**config.mk**
```make
export PLATFORM = asap7
export DESIGN_NAME = mod_up_down_counter
export DESIGN_NICKNAME = d
export VERILOG_FILES = /design/src/rtl/mod_up_down_counter_pkg.sv /design/src/rtl/mod_up_down_counter_step_prescaler.sv /design/src/rtl/mod_up_down_counter.sv
export SDC_FILE = /design/constraint.sdc
export NUM_CORES = 1
export LEC_CHECK = 0
export ABC_AREA = 1
export CORE_MARGIN = 0.75
export CORE_UTILIZATION = 58
export CORNER = BC
export DETAILED_ROUTE_END_ITERATION = 16
export DONT_BUFFER_PORTS = 1
export PLACE_DENSITY = 0.82
export REMOVE_ABC_BUFFERS = 1
export SKIP_CTS_REPAIR_TIMING = 1
export SYNTH_ARGS = -nofsm -noshare
export SYNTH_HDL_FRONTEND = slang
export SYNTH_SLANG_ARGS = --single-unit
```
**constraint.sdc**
```tcl
# times in ps, capacitances in fF
create_clock -name Clk -period 280 [get_ports Clk]
set_input_delay 56 -clock Clk [delete_from_list [all_inputs] [get_ports Clk]]
set_output_delay 56 -clock Clk [all_outputs]
set_load 1 [all_outputs]
```
**src/rtl/mod_up_down_counter_pkg.sv**
```systemverilog
// Shared constants for the up/down modulo counter
// and the colour-sequencing logic that drives it.
package mod_up_down_counter_pkg;

  localparam logic [1:0] MODE_WRAP     = 2'b00;
  localparam logic [1:0] MODE_SAT      = 2'b01;
  localparam logic [1:0] MODE_PINGPONG = 2'b10;

endpackage

```
**src/rtl/mod_up_down_counter_step_prescaler.sv**
```systemverilog
// Enable-gated prescaler: Tick is high on the
// terminal count while En is high.
module step_prescaler #(
  parameter int PRESCALE = 1
) (
  input  logic Clk,
  input  logic reset,
  input  logic En,
  input  logic Clear,
  output logic Tick
);

  if (PRESCALE == 1) begin : g_bypass
    logic unused;
    assign unused = Clk ^ reset ^ Clear;
    assign Tick   = En;
  end else begin : g_cnt
    localparam int CW = $clog2(PRESCALE);
    localparam logic [CW-1:0] TERM =
      CW'(PRESCALE - 1);

    logic [CW-1:0] cnt_q;
    logic [CW-1:0] cnt_d;

    assign Tick = En && (cnt_q == TERM);

    always_comb begin
      cnt_d = cnt_q;
      if (Clear || Tick) begin
        cnt_d = '0;
      end else if (En) begin
        cnt_d = cnt_q + 1'b1;
      end
    end

    always_ff @(posedge Clk or posedge reset) begin
      if (reset) begin
        cnt_q <= '0;
      end else begin
        cnt_q <= cnt_d;
      end
    end
  end

endmodule

```
**src/rtl/mod_up_down_counter.sv**
```systemverilog
// Up/down modulo counter with wrap, saturate and
// ping-pong end behaviour, prescaler and load.
module mod_up_down_counter #(
  parameter int WIDTH       = 3,
  parameter int MODULUS     = 6,
  parameter int PRESCALE    = 1,
  parameter int RESET_VALUE = 0
) (
  input  logic             Clk,
  input  logic             reset,
  input  logic             En,
  input  logic             UpOrDown,
  input  logic [1:0]       Mode,
  input  logic             Load,
  input  logic [WIDTH-1:0] LoadValue,
  output logic [WIDTH-1:0] Count,
  output logic             Step,
  output logic             Wrap,
  output logic             Dir,
  output logic             AtMin,
  output logic             AtMax
);

  import mod_up_down_counter_pkg::*;

  if (MODULUS < 2 || MODULUS > (1 << WIDTH))
  begin : g_bad_modulus
    $error("MODULUS out of range");
  end
  if (RESET_VALUE < 0 || RESET_VALUE >= MODULUS)
  begin : g_bad_reset
    $error("RESET_VALUE must be < MODULUS");
  end
  if (PRESCALE < 1) begin : g_bad_prescale
    $error("PRESCALE must be >= 1");
  end

  localparam logic [WIDTH-1:0] MAX =
    WIDTH'(MODULUS - 1);
  localparam logic [WIDTH-1:0] RST_COUNT =
    WIDTH'(RESET_VALUE);
  localparam logic [WIDTH-1:0] ONE =
    WIDTH'(1);

  logic [WIDTH-1:0] count_q, count_d;
  logic             step_q, step_d;
  logic             wrap_q, wrap_d;
  logic             ppdir_q, ppdir_d;
  logic             tick;
  logic             is_pp, is_sat;
  logic             at_min, at_max;
  logic [WIDTH-1:0] load_val;

  step_prescaler #(
    .PRESCALE (PRESCALE)
  ) u_prescaler (
    .Clk   (Clk),
    .reset (reset),
    .En    (En),
    .Clear (Load),
    .Tick  (tick)
  );

  assign is_pp  = (Mode == MODE_PINGPONG);
  assign is_sat = (Mode == MODE_SAT);
  assign at_min = (count_q == '0);
  assign at_max = (count_q == MAX);
  assign Dir    = is_pp ? ppdir_q : UpOrDown;

  assign load_val =
    (int'(LoadValue) >= MODULUS) ? MAX : LoadValue;

  always_comb begin
    count_d = count_q;
    step_d  = 1'b0;
    wrap_d  = 1'b0;
    ppdir_d = ppdir_q;
    if (Load) begin
      count_d = load_val;
      ppdir_d = UpOrDown;
    end else if (tick) begin
      step_d = 1'b1;
      unique case (1'b1)
        is_pp: begin
          if (ppdir_q && at_max) begin
            count_d = MAX - ONE;
            ppdir_d = 1'b0;
            wrap_d  = 1'b1;
          end else if (!ppdir_q && at_min) begin
            count_d = ONE;
            ppdir_d = 1'b1;
            wrap_d  = 1'b1;
          end else if (ppdir_q) begin
            count_d = count_q + ONE;
          end else begin
            count_d = count_q - ONE;
          end
        end
        is_sat: begin
          if (Dir && !at_max) begin
            count_d = count_q + ONE;
          end else if (!Dir && !at_min) begin
            count_d = count_q - ONE;
          end
        end
        default: begin
          // Mode 2'b11 falls through to wrap.
          if (Dir && at_max) begin
            count_d = '0;
            wrap_d  = 1'b1;
          end else if (!Dir && at_min) begin
            count_d = MAX;
            wrap_d  = 1'b1;
          end else if (Dir) begin
            count_d = count_q + ONE;
          end else begin
            count_d = count_q - ONE;
          end
        end
      endcase
    end
  end

  always_ff @(posedge Clk or posedge reset) begin
    if (reset) begin
      count_q <= RST_COUNT;
      step_q  <= 1'b0;
      wrap_q  <= 1'b0;
      ppdir_q <= 1'b1;
    end else begin
      count_q <= count_d;
      step_q  <= step_d;
      wrap_q  <= wrap_d;
      ppdir_q <= ppdir_d;
    end
  end

  assign Count = count_q;
  assign Step  = step_q;
  assign Wrap  = wrap_q;
  assign AtMin = at_min;
  assign AtMax = at_max;

endmodule

```
==> reports/summary.md, run 1 <==
The run finished with clean final reports. The first global-routing pass estimated 301 um of wire. The final layout contains routed wiring with a total length of 180 um.

The endpoint identified for the worst register-to-register timing path is Count[2]$_DFFE_PP0P_. Critical path capture point type: an output pin. The worst path arrival time came out at 148 ps. The run gives 1 as the number of warning messages in the yosys log.

Worst hold-check path type: input port to asynchronous set/reset pin. Row generation in the floorplan step produced 16 rows. In the routed design, unresolved DRC markers number 0. In the layout the commonest cells are 15 x NAND2x1, 13 x OAI21x1, 12 x INVx1, 12 x AOI21x1, 8 x NOR2x1.

The tools report the final sum of negative setup slack as 0 ps. The logs give 132 uW for the final total power and 111 for the number of nets in the final layout. The maximum buffer depth of the clock tree was 2. The repair_antennas step left the layout with diodes totalling 0.

The initial core utilization was 60.3%; the remaining antenna violation count after routing was 0. The kind of start point of the critical path was a flip-flop. The final route contains 753 vias.

Counting the buffers created by CTS gives 3. The count of buffers from port buffering is 0, and the final count of hold timing violations is 0. The number of max-cap violations came out at 0. The floorplan die height was 5.93 um.

Following the worst setup path forward leads to its endpoint at AtMin. The prevailing post-synth register cell is DFFASRHQNx1. The analysis attributes to cell leakage a power of 0.00564 uW. The final clock period utilization by the worst path is 72.9%.

After synthesis the netlist holds a flip-flop and latch count of 6. A synthesized cell averages 0.117 sq um. The tools report the number of instances in the synthesized netlist as 97. For this design the top-level I/O count stands at 18.

The launch point of the worst path is Count[1]$_DFFE_PP0P_. The portion of the post-synthesis area used by sequential elements came out at 20.0%. The synthesized netlist occupies a cell area of 11.4 sq um.

The worst relative slew slack came out at 73.8%. The worst register-to-register path begins at Count[2]$_DFFE_PP0P_. The max-slew violation total from the final report is 0. The congestion estimate from routability-driven global placement came to 0.556. After floorplanning, the core was sized to cover 18.9 sq um.

Setup repair after global routing left no endpoint under its margin. The area growth from synthesis to final layout came out at 5.51%. Entering global routing, the biggest net connects 9 pins. Derived from the worst setup path, the maximum achievable clock frequency is 4900 MHz.

The proportion of layout cells with a drive suffix above 1 is 15.2%. The synthesized netlist contains 23 unique library cells. Dividing the detail-routed via count by the number of cells gives 5.75. Across all hold checks on the routed design, the worst slack comes to 23.2 ps. For the total congestion overflow, the log shows 0. Setup violations remaining at the end of the flow were counted as 0. Cells fill 63.6% of the core in the end.

The CTS H-tree depth was 1; the number of design-rule violations left by the first detailed-router iteration was 1. The most frequent standard cell in the layout excluding fill and tap cells is NAND2x1. The horizontal die dimension came out at 5.93 um.

Global routing used 6.81% of the available tracks. The clock drives 6 sinks. TritonCTS built the clock tree.

For the worst-skew pair, the clock arrives at the later sink with an insertion delay of 26 ps. Sorting the synthesized cells by area gives the leading types as DFFASRHQNx1 20%, OAI21x1 13%, AOI21x1 12%. Dividing the detail-routed wire length by the instance count gives 1.37 um. Power spread over the standard cell area amounts to 11000 mW/mm^2.

Once placement finished, the instance area stood at 11.8 sq um. The fraction of registers with async set/reset works out to 100%. The first detailed-routing pass took 2 iterations.

For the pin with the worst max-slew slack, the measured transition is 83.8 ps. Of all nets on the critical path, the largest fanout is 8. The share of the synthesized area in the top cell type was 20.0%; the worst clock skew was 1.17 ps. Clock tree synthesis selected as its root buffer the cell BUFx2. IR analysis of the VDD net gives a maximum drop of 3940 uV.

Kind of critical path: flip-flop to output pin. Once layout is done, the placed cells without fillers occupy 12.0 sq um. The HPWL after detailed placement is 157 um.

The clock-pin slew reported for the worst setup and hold paths after clock tree synthesis came out at 9 ps. The minimum period implied by the final worst setup slack was 204 ps; the worst reg-to-reg path cell count was 7. The tools report the number of global-route vias before repair as 701. The dominant cell type by area after synthesis was DFFASRHQNx1. The run gives 224 ps as the worst path required time. The setup check on the worst reg-to-reg path leaves a slack of 82 ps. The die covers 35.2 sq um.
## layer usage
| layer | share of wire, % | global-route usage, % | routed length, um | vias to the layer above |
|---|---|---|---|---|
| M7 | 0 | 0 | 0 | - |
| M6 | 0 | 0 | 0 | 0 |
| M5 | 3.3 | 1.41 | 6 | 0 |
| M4 | 11 | 3.94 | 19 | 10 |
| M3 | 52 | 14.5 | 93 | 34 |
| M2 | 34 | 13.2 | 62 | 403 |
| M1 | - | - | - | 306 |
## worst min-delay path by stage
stage,start,end,slack [ps],cells after the start
after floorplan,Load,Step$_DFF_PP0_,53,1
after global placement,reset,Step$_DFF_PP0_,53,1
after detailed placement,reset,Step$_DFF_PP0_,53,1
after CTS,reset,Step$_DFF_PP0_,24,1
after global routing,reset,Step$_DFF_PP0_,24,1
final,reset,Wrap$_DFF_PP0_,23,1
## cells in the mapped netlist (all sizes together), types with 2 or more instances
master and n:
NOR2 10, AND3 2, OA21 2, NAND2 15, INV 17, DFFASRHQN 6
AO21 4, BUF 6, NAND3 3, NOR3 3, OAI21 13, AOI21 12
## power by group
part           internal [uW]  switching [uW]
sequential              29.5            14.0
clock                   14.2            10.6
combinational           24.3            39.1
## sequential cells by signal (all words and copies together), names as in the netlist
signal   count
Wrap         1
ppdir_q      1
Count        3
Step         1
## area by class of cell
cell class	count	area [sq um]
multi-input cells	67	7.35
fillers	121	6.88
flip-flops and latches	6	2.27
inverters	17	0.977
well taps	32	0.933
tie cells	6	0.262
clock buffers	3	0.219
## per-stage QoR
step | worst slack (ps) | instances
2_1_floorplan | 97.9 | 96
3_3_place_gp | 89.0 | 128
3_5_place_dp | 84.2 | 128
4_1_cts | 76.2 | 131
5_1_grt | 70.7 | 131
6_report | 75.7 | 131
## cell families after synthesis
group           count (synthesis)  share of synthesized area (%)
simple gates                   34                           31.0
flops                           6                           20.0
other cells                     1                          0.384
xor+xnor                        1                           1.41
compound gates                 32                           32.1
buf+inv                        23                           15.1
## critical path, stage by stage, from the launching register on
cell,delay [ps]
DFFASRHQNx1,72
NAND2x1,31
NOR2x2,15
Note: power is estimated with default switching activity, not from simulation.
==> inputs of run 2 (changes only) <==
==> constraint.sdc (replaced) <==
# times in ps, capacitances in fF
create_clock -name Clk -period 200 [get_ports Clk]
set_input_delay 40 -clock Clk [delete_from_list [all_inputs] [get_ports Clk]]
set_output_delay 40 -clock Clk [all_outputs]
set_load 1 [all_outputs]
==> run 2 against run 1 <==
Sequential power is 20% higher. Design area is 2.9% higher. Utilization is 1.9 points higher. Sequential share of layout area is 0.54 points lower. Hold slack worse by 16 ps. Critical path type is now flip-flop to flip-flop.
==> reports/summary.md, run 2 (synthesis results as in run 1) <==
TritonCTS built the clock tree. The final count of hold timing violations was 0 (unchanged). Kind of critical path: flip-flop to flip-flop (was flip-flop to output pin). The critical path capture point type is a flip-flop (was an output pin). The worst clock skew is 1.35 ps (was 1.17 ps), and the area growth from synthesis to final layout is 8.58% (was 5.51%). For the number of inserted diodes, the log shows 0 (unchanged). The run gives 18 (unchanged) as the number of top-level design ports.

The count of standard-cell rows is 16 (unchanged), and the max-slew violation total from the final report is 0 (unchanged). The tools report the kind of start point of the critical path as a flip-flop (unchanged). The worst hold-check path type was input port to asynchronous set/reset pin (unchanged).

The core area was 18.9 sq um (unchanged). The post-detailed-routing wire length was 182 um (was 180 um); the total instance count after detailed placement was 132 (was 128). The run gives 0 (unchanged) as the remaining antenna violation count after routing.

The number of design-rule violations left by the first detailed-router iteration was 6 (was 1); the final sum of negative setup slack was 0 ps (unchanged). The worst hold slack is 7.21 ps (was 23.2 ps), and the clock-pin slew reported for the worst setup and hold paths after clock tree synthesis is 9 ps (about the same). The count of buffers from port buffering is 0 (unchanged).

For the clock insertion delay at the later pin of the skew report, the log shows 26 ps (about the same). Clock tree root buffer cell: BUFx2 (unchanged). The leakage power of the design was 0.00594 uW (was 0.00564 uW). The routed wirelength normalized by instance count works out to 1.35 um (was 1.37 um). The placed wire-length estimate was 165 um (was 157 um). The global-route wire length before repair is 323 um (was 301 um), and the number of max-cap violations is 0 (unchanged).

The tools report the maximum buffer depth of the clock tree as 2 (unchanged). The proportion of layout cells with a drive suffix above 1 was 18.4% (was 15.2%); the maximum VDD drop was 3990 uV (was 3940 uV). The logs give 5320 MHz for the fmax and 4 (was 2) for the first-pass iteration count of the detailed router. The mean number of vias per cell works out to 5.61 (was 5.75).

The final clock period utilization by the worst path is 94.0%. The number of clock sinks seen by CTS was 6 (unchanged); the CTS H-tree depth was 1 (unchanged). The worst relative slew slack was 77.5% (was 73.8%).

Via count: 758 (was 753). The power density normalized to cell area is 15400 mW/mm^2 (was 11000 mW/mm^2). The final core area utilization was 65.4% (was 63.6%); the worst path arrival time was 201 ps (was 148 ps).

The horizontal die dimension was 5.93 um (unchanged). The DRC violation count after routing was 0 (unchanged). The highest fanout seen on the critical path was 7 (was 8). Setup repair after global routing left no endpoint under its margin.

Number of flip-flops under the largest register name: 3 (unchanged). Minimum period implied by the final worst setup slack: 188 ps. The pin count of the biggest net entering global routing came out at 9 (unchanged). Transition time of the tightest slew-check pin: 72.1 ps (was 83.8 ps). Critical path's slowest cell: DFFASRHQNx1 (unchanged). The tools report the initial core utilization as 60.3% (unchanged). Most used cells in the layout excluding fill and tap cells: 15 x NAND2x1, 13 x OAI21x1, 12 x INVx1, 12 x AOI21x1, 8 x NOR2x1 (unchanged). Ordered cell list for the critical path: INVx4 -> NAND3x1 -> AOI21x1 -> OAI21x1 -> AOI21x1 -> NAND2x1 -> OAI21x1 (was NAND2x1 -> NOR2x2). For the number of nets in the final layout, the log shows 115 (was 111). The logs give 0 (unchanged) for the count of endpoints failing setup in the final report and 35.2 sq um (unchanged) for the full die area. The most frequent standard cell in the layout excluding fill and tap cells was NAND2x1 (unchanged). The run finished with clean final reports. The floorplan die height is 5.93 um (unchanged), and the final standard cell count with taps included and fillers excluded is 135 (was 131). The worst stage delay on the critical path is 69 ps (was 72 ps), and the total global routing track utilization is 7.41% (was 6.81%). The run gives 213 ps (was 224 ps) as the worst path required time. The number of buffers created by CTS was 3 (unchanged); the number of global-route vias before repair was 767 (was 701).

The total congestion overflow came out at 0 (unchanged). The run gives 0.546 (was 0.556) as the final estimated routing congestion in global placement.
-- run 2: layout make-up --
| cell class | count | area [sq um] |
|---|---|---|
| Inverter | 17 | 0.977 |
| Tie cell | 6 | 0.262 |
| Fill cell | 118 | 6.53 |
| Timing Repair Buffer | 4 | 0.350 |
| Sequential cell | 6 | 2.27 |
| Clock buffer | 3 | 0.219 |
| Tap cell | 32 | 0.933 |
| Multi-Input combinational cell | 67 | 7.35 |
-- run 2: worst max-delay path: cells and delay by family (launching register included) --
kind	cells	cell delay (ps)
and+or+nand+nor	2	24
AOI/OAI and AO/OA	4	58
buffers and inverters	1	20
DFF	1	69
-- run 2: final timing paths --
| kind | start | endpoint | slack (ps) | depth (start not counted) |
|---|---|---|---|---|
| worst max-delay path | Count[2]$_DFFE_PP0P_ | Count[1]$_DFFE_PP0P_ | 12 | 7 |
| worst min-delay path | reset | Count[1]$_DFFE_PP0P_ | 7 | 1 |
| worst max register to register | Count[2]$_DFFE_PP0P_ | Count[1]$_DFFE_PP0P_ | 12 | 7 |
| worst min register to register | Count[1]$_DFFE_PP0P_ | Count[1]$_DFFE_PP0P_ | 73 | 4 |
| max in group asynchronous | reset | ppdir_q$_DFFE_PP1P_ | 168 | 1 |
| min in group Clk | Load | Step$_DFF_PP0_ | 11 | 1 |
-- run 2: report_power, final --
part | internal [uW] | total (uW) | switching [uW] | leakage [uW]
combinational | 39.0 | 103 | 64.4 | 0.00514
clock | 19.9 | 35.1 | 15.2 | 0.000130
sequential | 41.3 | 52.4 | 11.1 | 0.000675
-- run 2: routing by layer --
metal,global-route usage (%),wire length (um),share of wire (%),up-vias
M7,0,0,0,-
M6,0,0,0,0
M5,2.31,6,3.3,0
M4,4.19,22,12,10
M3,15.5,93,51,44
M2,14.1,59,32,390
M1,-,-,-,314
-- run 2: stage by stage --
step                worst slack (ps)  instance area (sq um)  total power (uW)
finish                          12.1                   12.4               191
global route                    4.28                   12.4               200
CTS                             12.5                   12.4               192
detailed placement              13.8                   12.1               157
global placement                15.3                   12.1               156
floorplan                       17.9                   10.9               142
==> inputs of run 3 (changes only) <==
--- a/config.mk
+++ b/config.mk
@@ -16,4 +16,6 @@
 export SKIP_CTS_REPAIR_TIMING = 1
 export SYNTH_ARGS = -nofsm -noshare
 export SYNTH_HDL_FRONTEND = slang
+export SYNTH_HIERARCHICAL = 1
+export SYNTH_MINIMUM_KEEP_SIZE = 0
 export SYNTH_SLANG_ARGS = --single-unit
==> run 3 against run 2 <==
Combinational power shrank 4%. First-iteration DRC count shrank 17%. Total power down 0.68%. Clock power is essentially flat. Highest routed layer unchanged. Utilization down 1.1 points. Count of clock-buffer cells in the layout is the same.
==> reports/summary.md, run 3 <==
The area growth from synthesis to final layout was 8.03% (was 8.58%). The tools report the number of buffers created by CTS as 3 (unchanged). The pin count of the biggest net entering global routing is 8 (was 9).

The initial core utilization came out at 59.6% (was 60.3%). Clock tree root buffer cell: BUFx2 (unchanged). Kind of start point of the critical path: a flip-flop (unchanged). Cell types with the highest counts after synthesis: 13 x AOI21x1, 13 x OAI21x1, 12 x INVx1, 12 x NAND2x1, 11 x NOR2x1 (was 15 x NAND2x1, 13 x OAI21x1, 12 x AOI21x1, 12 x INVx1, 8 x NOR2x1). The portion of total power attributed to combinational logic is 52.2% (was 54.2%), and the number of design-rule violations left by the first detailed-router iteration is 5 (was 6). The fmax was 5470 MHz (was 5320 MHz); the post-detailed-routing wire length was 176 um (was 182 um).

The run gives 0 (unchanged) as the DRC violation count after routing. Number of max-cap violations: 0 (unchanged). Maximum VDD drop: 3940 uV (was 3990 uV).

TritonCTS built the clock tree. The mean number of vias per cell was 5.58 (was 5.61). The floorplan die height was 5.91 um (was 5.93 um). Dominant cell type by area after synthesis: DFFASRHQNx1 (unchanged).

The mean post-synth cell area was 0.117 sq um (about the same). Setup repair after global routing left no endpoint under its margin. Post-synthesis register bit count: 6 (unchanged). The count of buffers from port buffering works out to 0 (unchanged).

The global-route wire length before repair is 298 um (was 323 um). The CTS H-tree depth is 1 (unchanged). The run gives 213 ps (about the same) as the worst path required time. The tools report the critical path capture point type as a flip-flop (unchanged).

The fraction of registers with async set/reset is 100% (unchanged), and the count of standard-cell rows is 16 (unchanged). Number of flip-flops under the largest register name: 3 (unchanged). The tools report the worst clock skew as 1.21 ps (was 1.35 ps).

The worst hold-check path type was input port to asynchronous set/reset pin (unchanged). The final core area utilization is 64.4% (was 65.4%). The leakage power of the design is 0.00567 uW (was 0.00594 uW).

Highest fanout seen on the critical path: 6 (was 7). The logs give 29.2% (was 27.5%) for the part of the power in registers and 33 (was 1) for the number of warning messages in the yosys log. For the design internal power, the log shows 99.3 uW (was 100 uW). The post-synth design cell area is 11.3 sq um (was 11.4 sq um). The tools report the maximum buffer depth of the clock tree as 2 (unchanged).

The logs give 0 (unchanged) for the final count of hold timing violations and 6 (unchanged) for the number of clock sinks seen by CTS. First-pass iteration count of the detailed router: 3 (was 4). The proportion of power drawn by the clock network is 18.6% (was 18.4%).

The final sum of negative setup slack came out at 0 ps (unchanged). The clock-pin slew reported for the worst setup and hold paths after clock tree synthesis works out to 9 ps (about the same). Top area cells in the synthesized netlist: DFFASRHQNx1 20%, AOI21x1 13%, OAI21x1 13% (was DFFASRHQNx1 20%, OAI21x1 13%, AOI21x1 12%).

The number of nets in the final layout is 113 (was 115). Most used cells in the layout excluding fill and tap cells: 13 x OAI21x1, 13 x AOI21x1, 12 x INVx1, 12 x NAND2x1, 11 x NOR2x1 (was 15 x NAND2x1, 13 x OAI21x1, 12 x INVx1, 12 x AOI21x1, 8 x NOR2x1). The share of the synthesized area in the top cell type was 20.2% (was 20.0%); the number of inserted diodes was 0 (unchanged).

The count of endpoints failing setup in the final report was 0 (unchanged); the worst relative slew slack was 80.0% (was 77.5%). Prevailing post-synth register cell: DFFASRHQNx1 (unchanged). The minimum period implied by the final worst setup slack is 183 ps (was 188 ps), and the horizontal die dimension is 5.91 um (was 5.93 um). The core area is 18.9 sq um (unchanged). The portion of the post-synthesis area used by sequential elements is 20.2% (was 20.0%), and the total congestion overflow is 0 (unchanged).

The number of global-route vias before repair is 742 (was 767). The tools report the placed wire-length estimate as 159 um (was 165 um). The final total power was 190 uW (was 191 uW). The routed wirelength normalized by instance count is 1.32 um (was 1.35 um). The power density normalized to cell area is 15600 mW/mm^2 (was 15400 mW/mm^2), and the proportion of layout cells with a drive suffix above 1 is 15.8% (was 18.4%). The logs give 96 (was 97) for the number of instances in the synthesized netlist and 26 ps (about the same) for the clock insertion delay at the later pin of the skew report. The final estimated routing congestion in global placement was 0.527 (was 0.546); the number of distinct library cell variants in the gate-level netlist after synthesis was 22 (was 23). The remaining antenna violation count after routing is 0 (unchanged), and the total global routing track utilization is 6.85% (was 7.41%). The via count was 742 (was 758); the worst path arrival time was 196 ps (was 201 ps).

Max-slew violation total from the final report: 0 (unchanged). The switching share of power is 47.6% (was 47.5%). The flow ran to the end, and the final reports show no timing, DRC or antenna violations. The full die area was 34.9 sq um (was 35.2 sq um). The logs give 90.3 uW (was 90.7 uW) for the net switching component of the power and 18 (unchanged) for the number of top-level design ports. The transition time of the tightest slew-check pin came out at 63.9 ps (was 72.1 ps). The kind of critical path is flip-flop to flip-flop (unchanged). The final clock period utilization by the worst path was 91.5% (was 94.0%).
run 3: cell types whose count changed after synthesis, sizes merged:
cell	previous run	this run
AND2	1	0
BUF	6	7
NAND2	15	12
AO32	0	1
AO21	4	2
AOI21	12	13
NOR2	10	12
run 3: routing by layer:
layer	wire length (um)	global-route usage [%]	share of wire, %	up-vias
M5	8	3.72	4.5	0
M4	19	3.21	11	9
M7	0	0	0	-
M6	0	0	0	0
M2	62	13.0	35	386
M3	85	13.8	48	37
M1	-	-	-	310
run 3: area by class of cell:
| cell class | instances | area [sq um] |
|---|---|---|
| Fill cell | 106 | 6.74 |
| Tap cell | 32 | 0.933 |
| Inverter | 17 | 0.962 |
| Multi-Input combinational cell | 65 | 7.16 |
| Tie cell | 6 | 0.262 |
| Sequential cell | 6 | 2.27 |
| Timing Repair Buffer | 4 | 0.350 |
| Clock buffer | 3 | 0.219 |
run 3: through the flow:
step	worst slack, ps	hold slack, ps	instance area [sq um]	cells
CTS	17.0	8.14	12.2	133
floorplan	14.9	37.6	10.7	94
global route	10.7	8.02	12.2	133
detailed placement	18.0	36.6	11.9	130
global placement	21.2	36.7	11.9	130
finish	17.1	7.69	12.2	133
run 3: worst paths after layout:
kind,to,slack [ps],from,cells after the start
max in group asynchronous,ppdir_q$_DFFE_PP1P_,168,reset,1
hold reg to reg,ppdir_q$_DFFE_PP1P_,52,ppdir_q$_DFFE_PP1P_,1
min in group Clk,Step$_DFF_PP0_,13,Load,1
setup reg to reg,Count[2]$_DFFE_PP0P_,17,Count[0]$_DFFE_PP0P_,7
hold / removal,Count[1]$_DFFE_PP0P_,8,reset,1
setup / recovery,Count[2]$_DFFE_PP0P_,17,Count[0]$_DFFE_PP0P_,7
run 3: power groups by stage:
stage | clock [uW] | combinational, uW | sequential, uW
CTS | 35.0 | 99.5 | 55.3
global placement | 0 | 98.4 | 55.6
floorplan | 0 | 80.4 | 60.1
detailed placement | 0 | 99.2 | 55.9
global route | 36.5 | 104 | 55.8
finish | 35.3 | 99.1 | 55.3
run 3: cell families (layout without fill, tap and decap cells):
group           Yosys count  after routing  share of synthesized area [%]
simple gates             32             32                           29.3
other cells               1              6                          0.389
compound gates           32             32                           32.9
flops                     6              6                           20.2
buf+inv                  24             24                           15.8
xor+xnor                  1              1                           1.42
run 3: critical path: stages, from the launching register on:
cell and delay, ps:
DFFASRHQNx1 66, INVx5 16, NAND3x1 13, AOI21x1 16, OAI21x1 9, AOI21x1 27
NAND2x1 13, OAI21x1 7
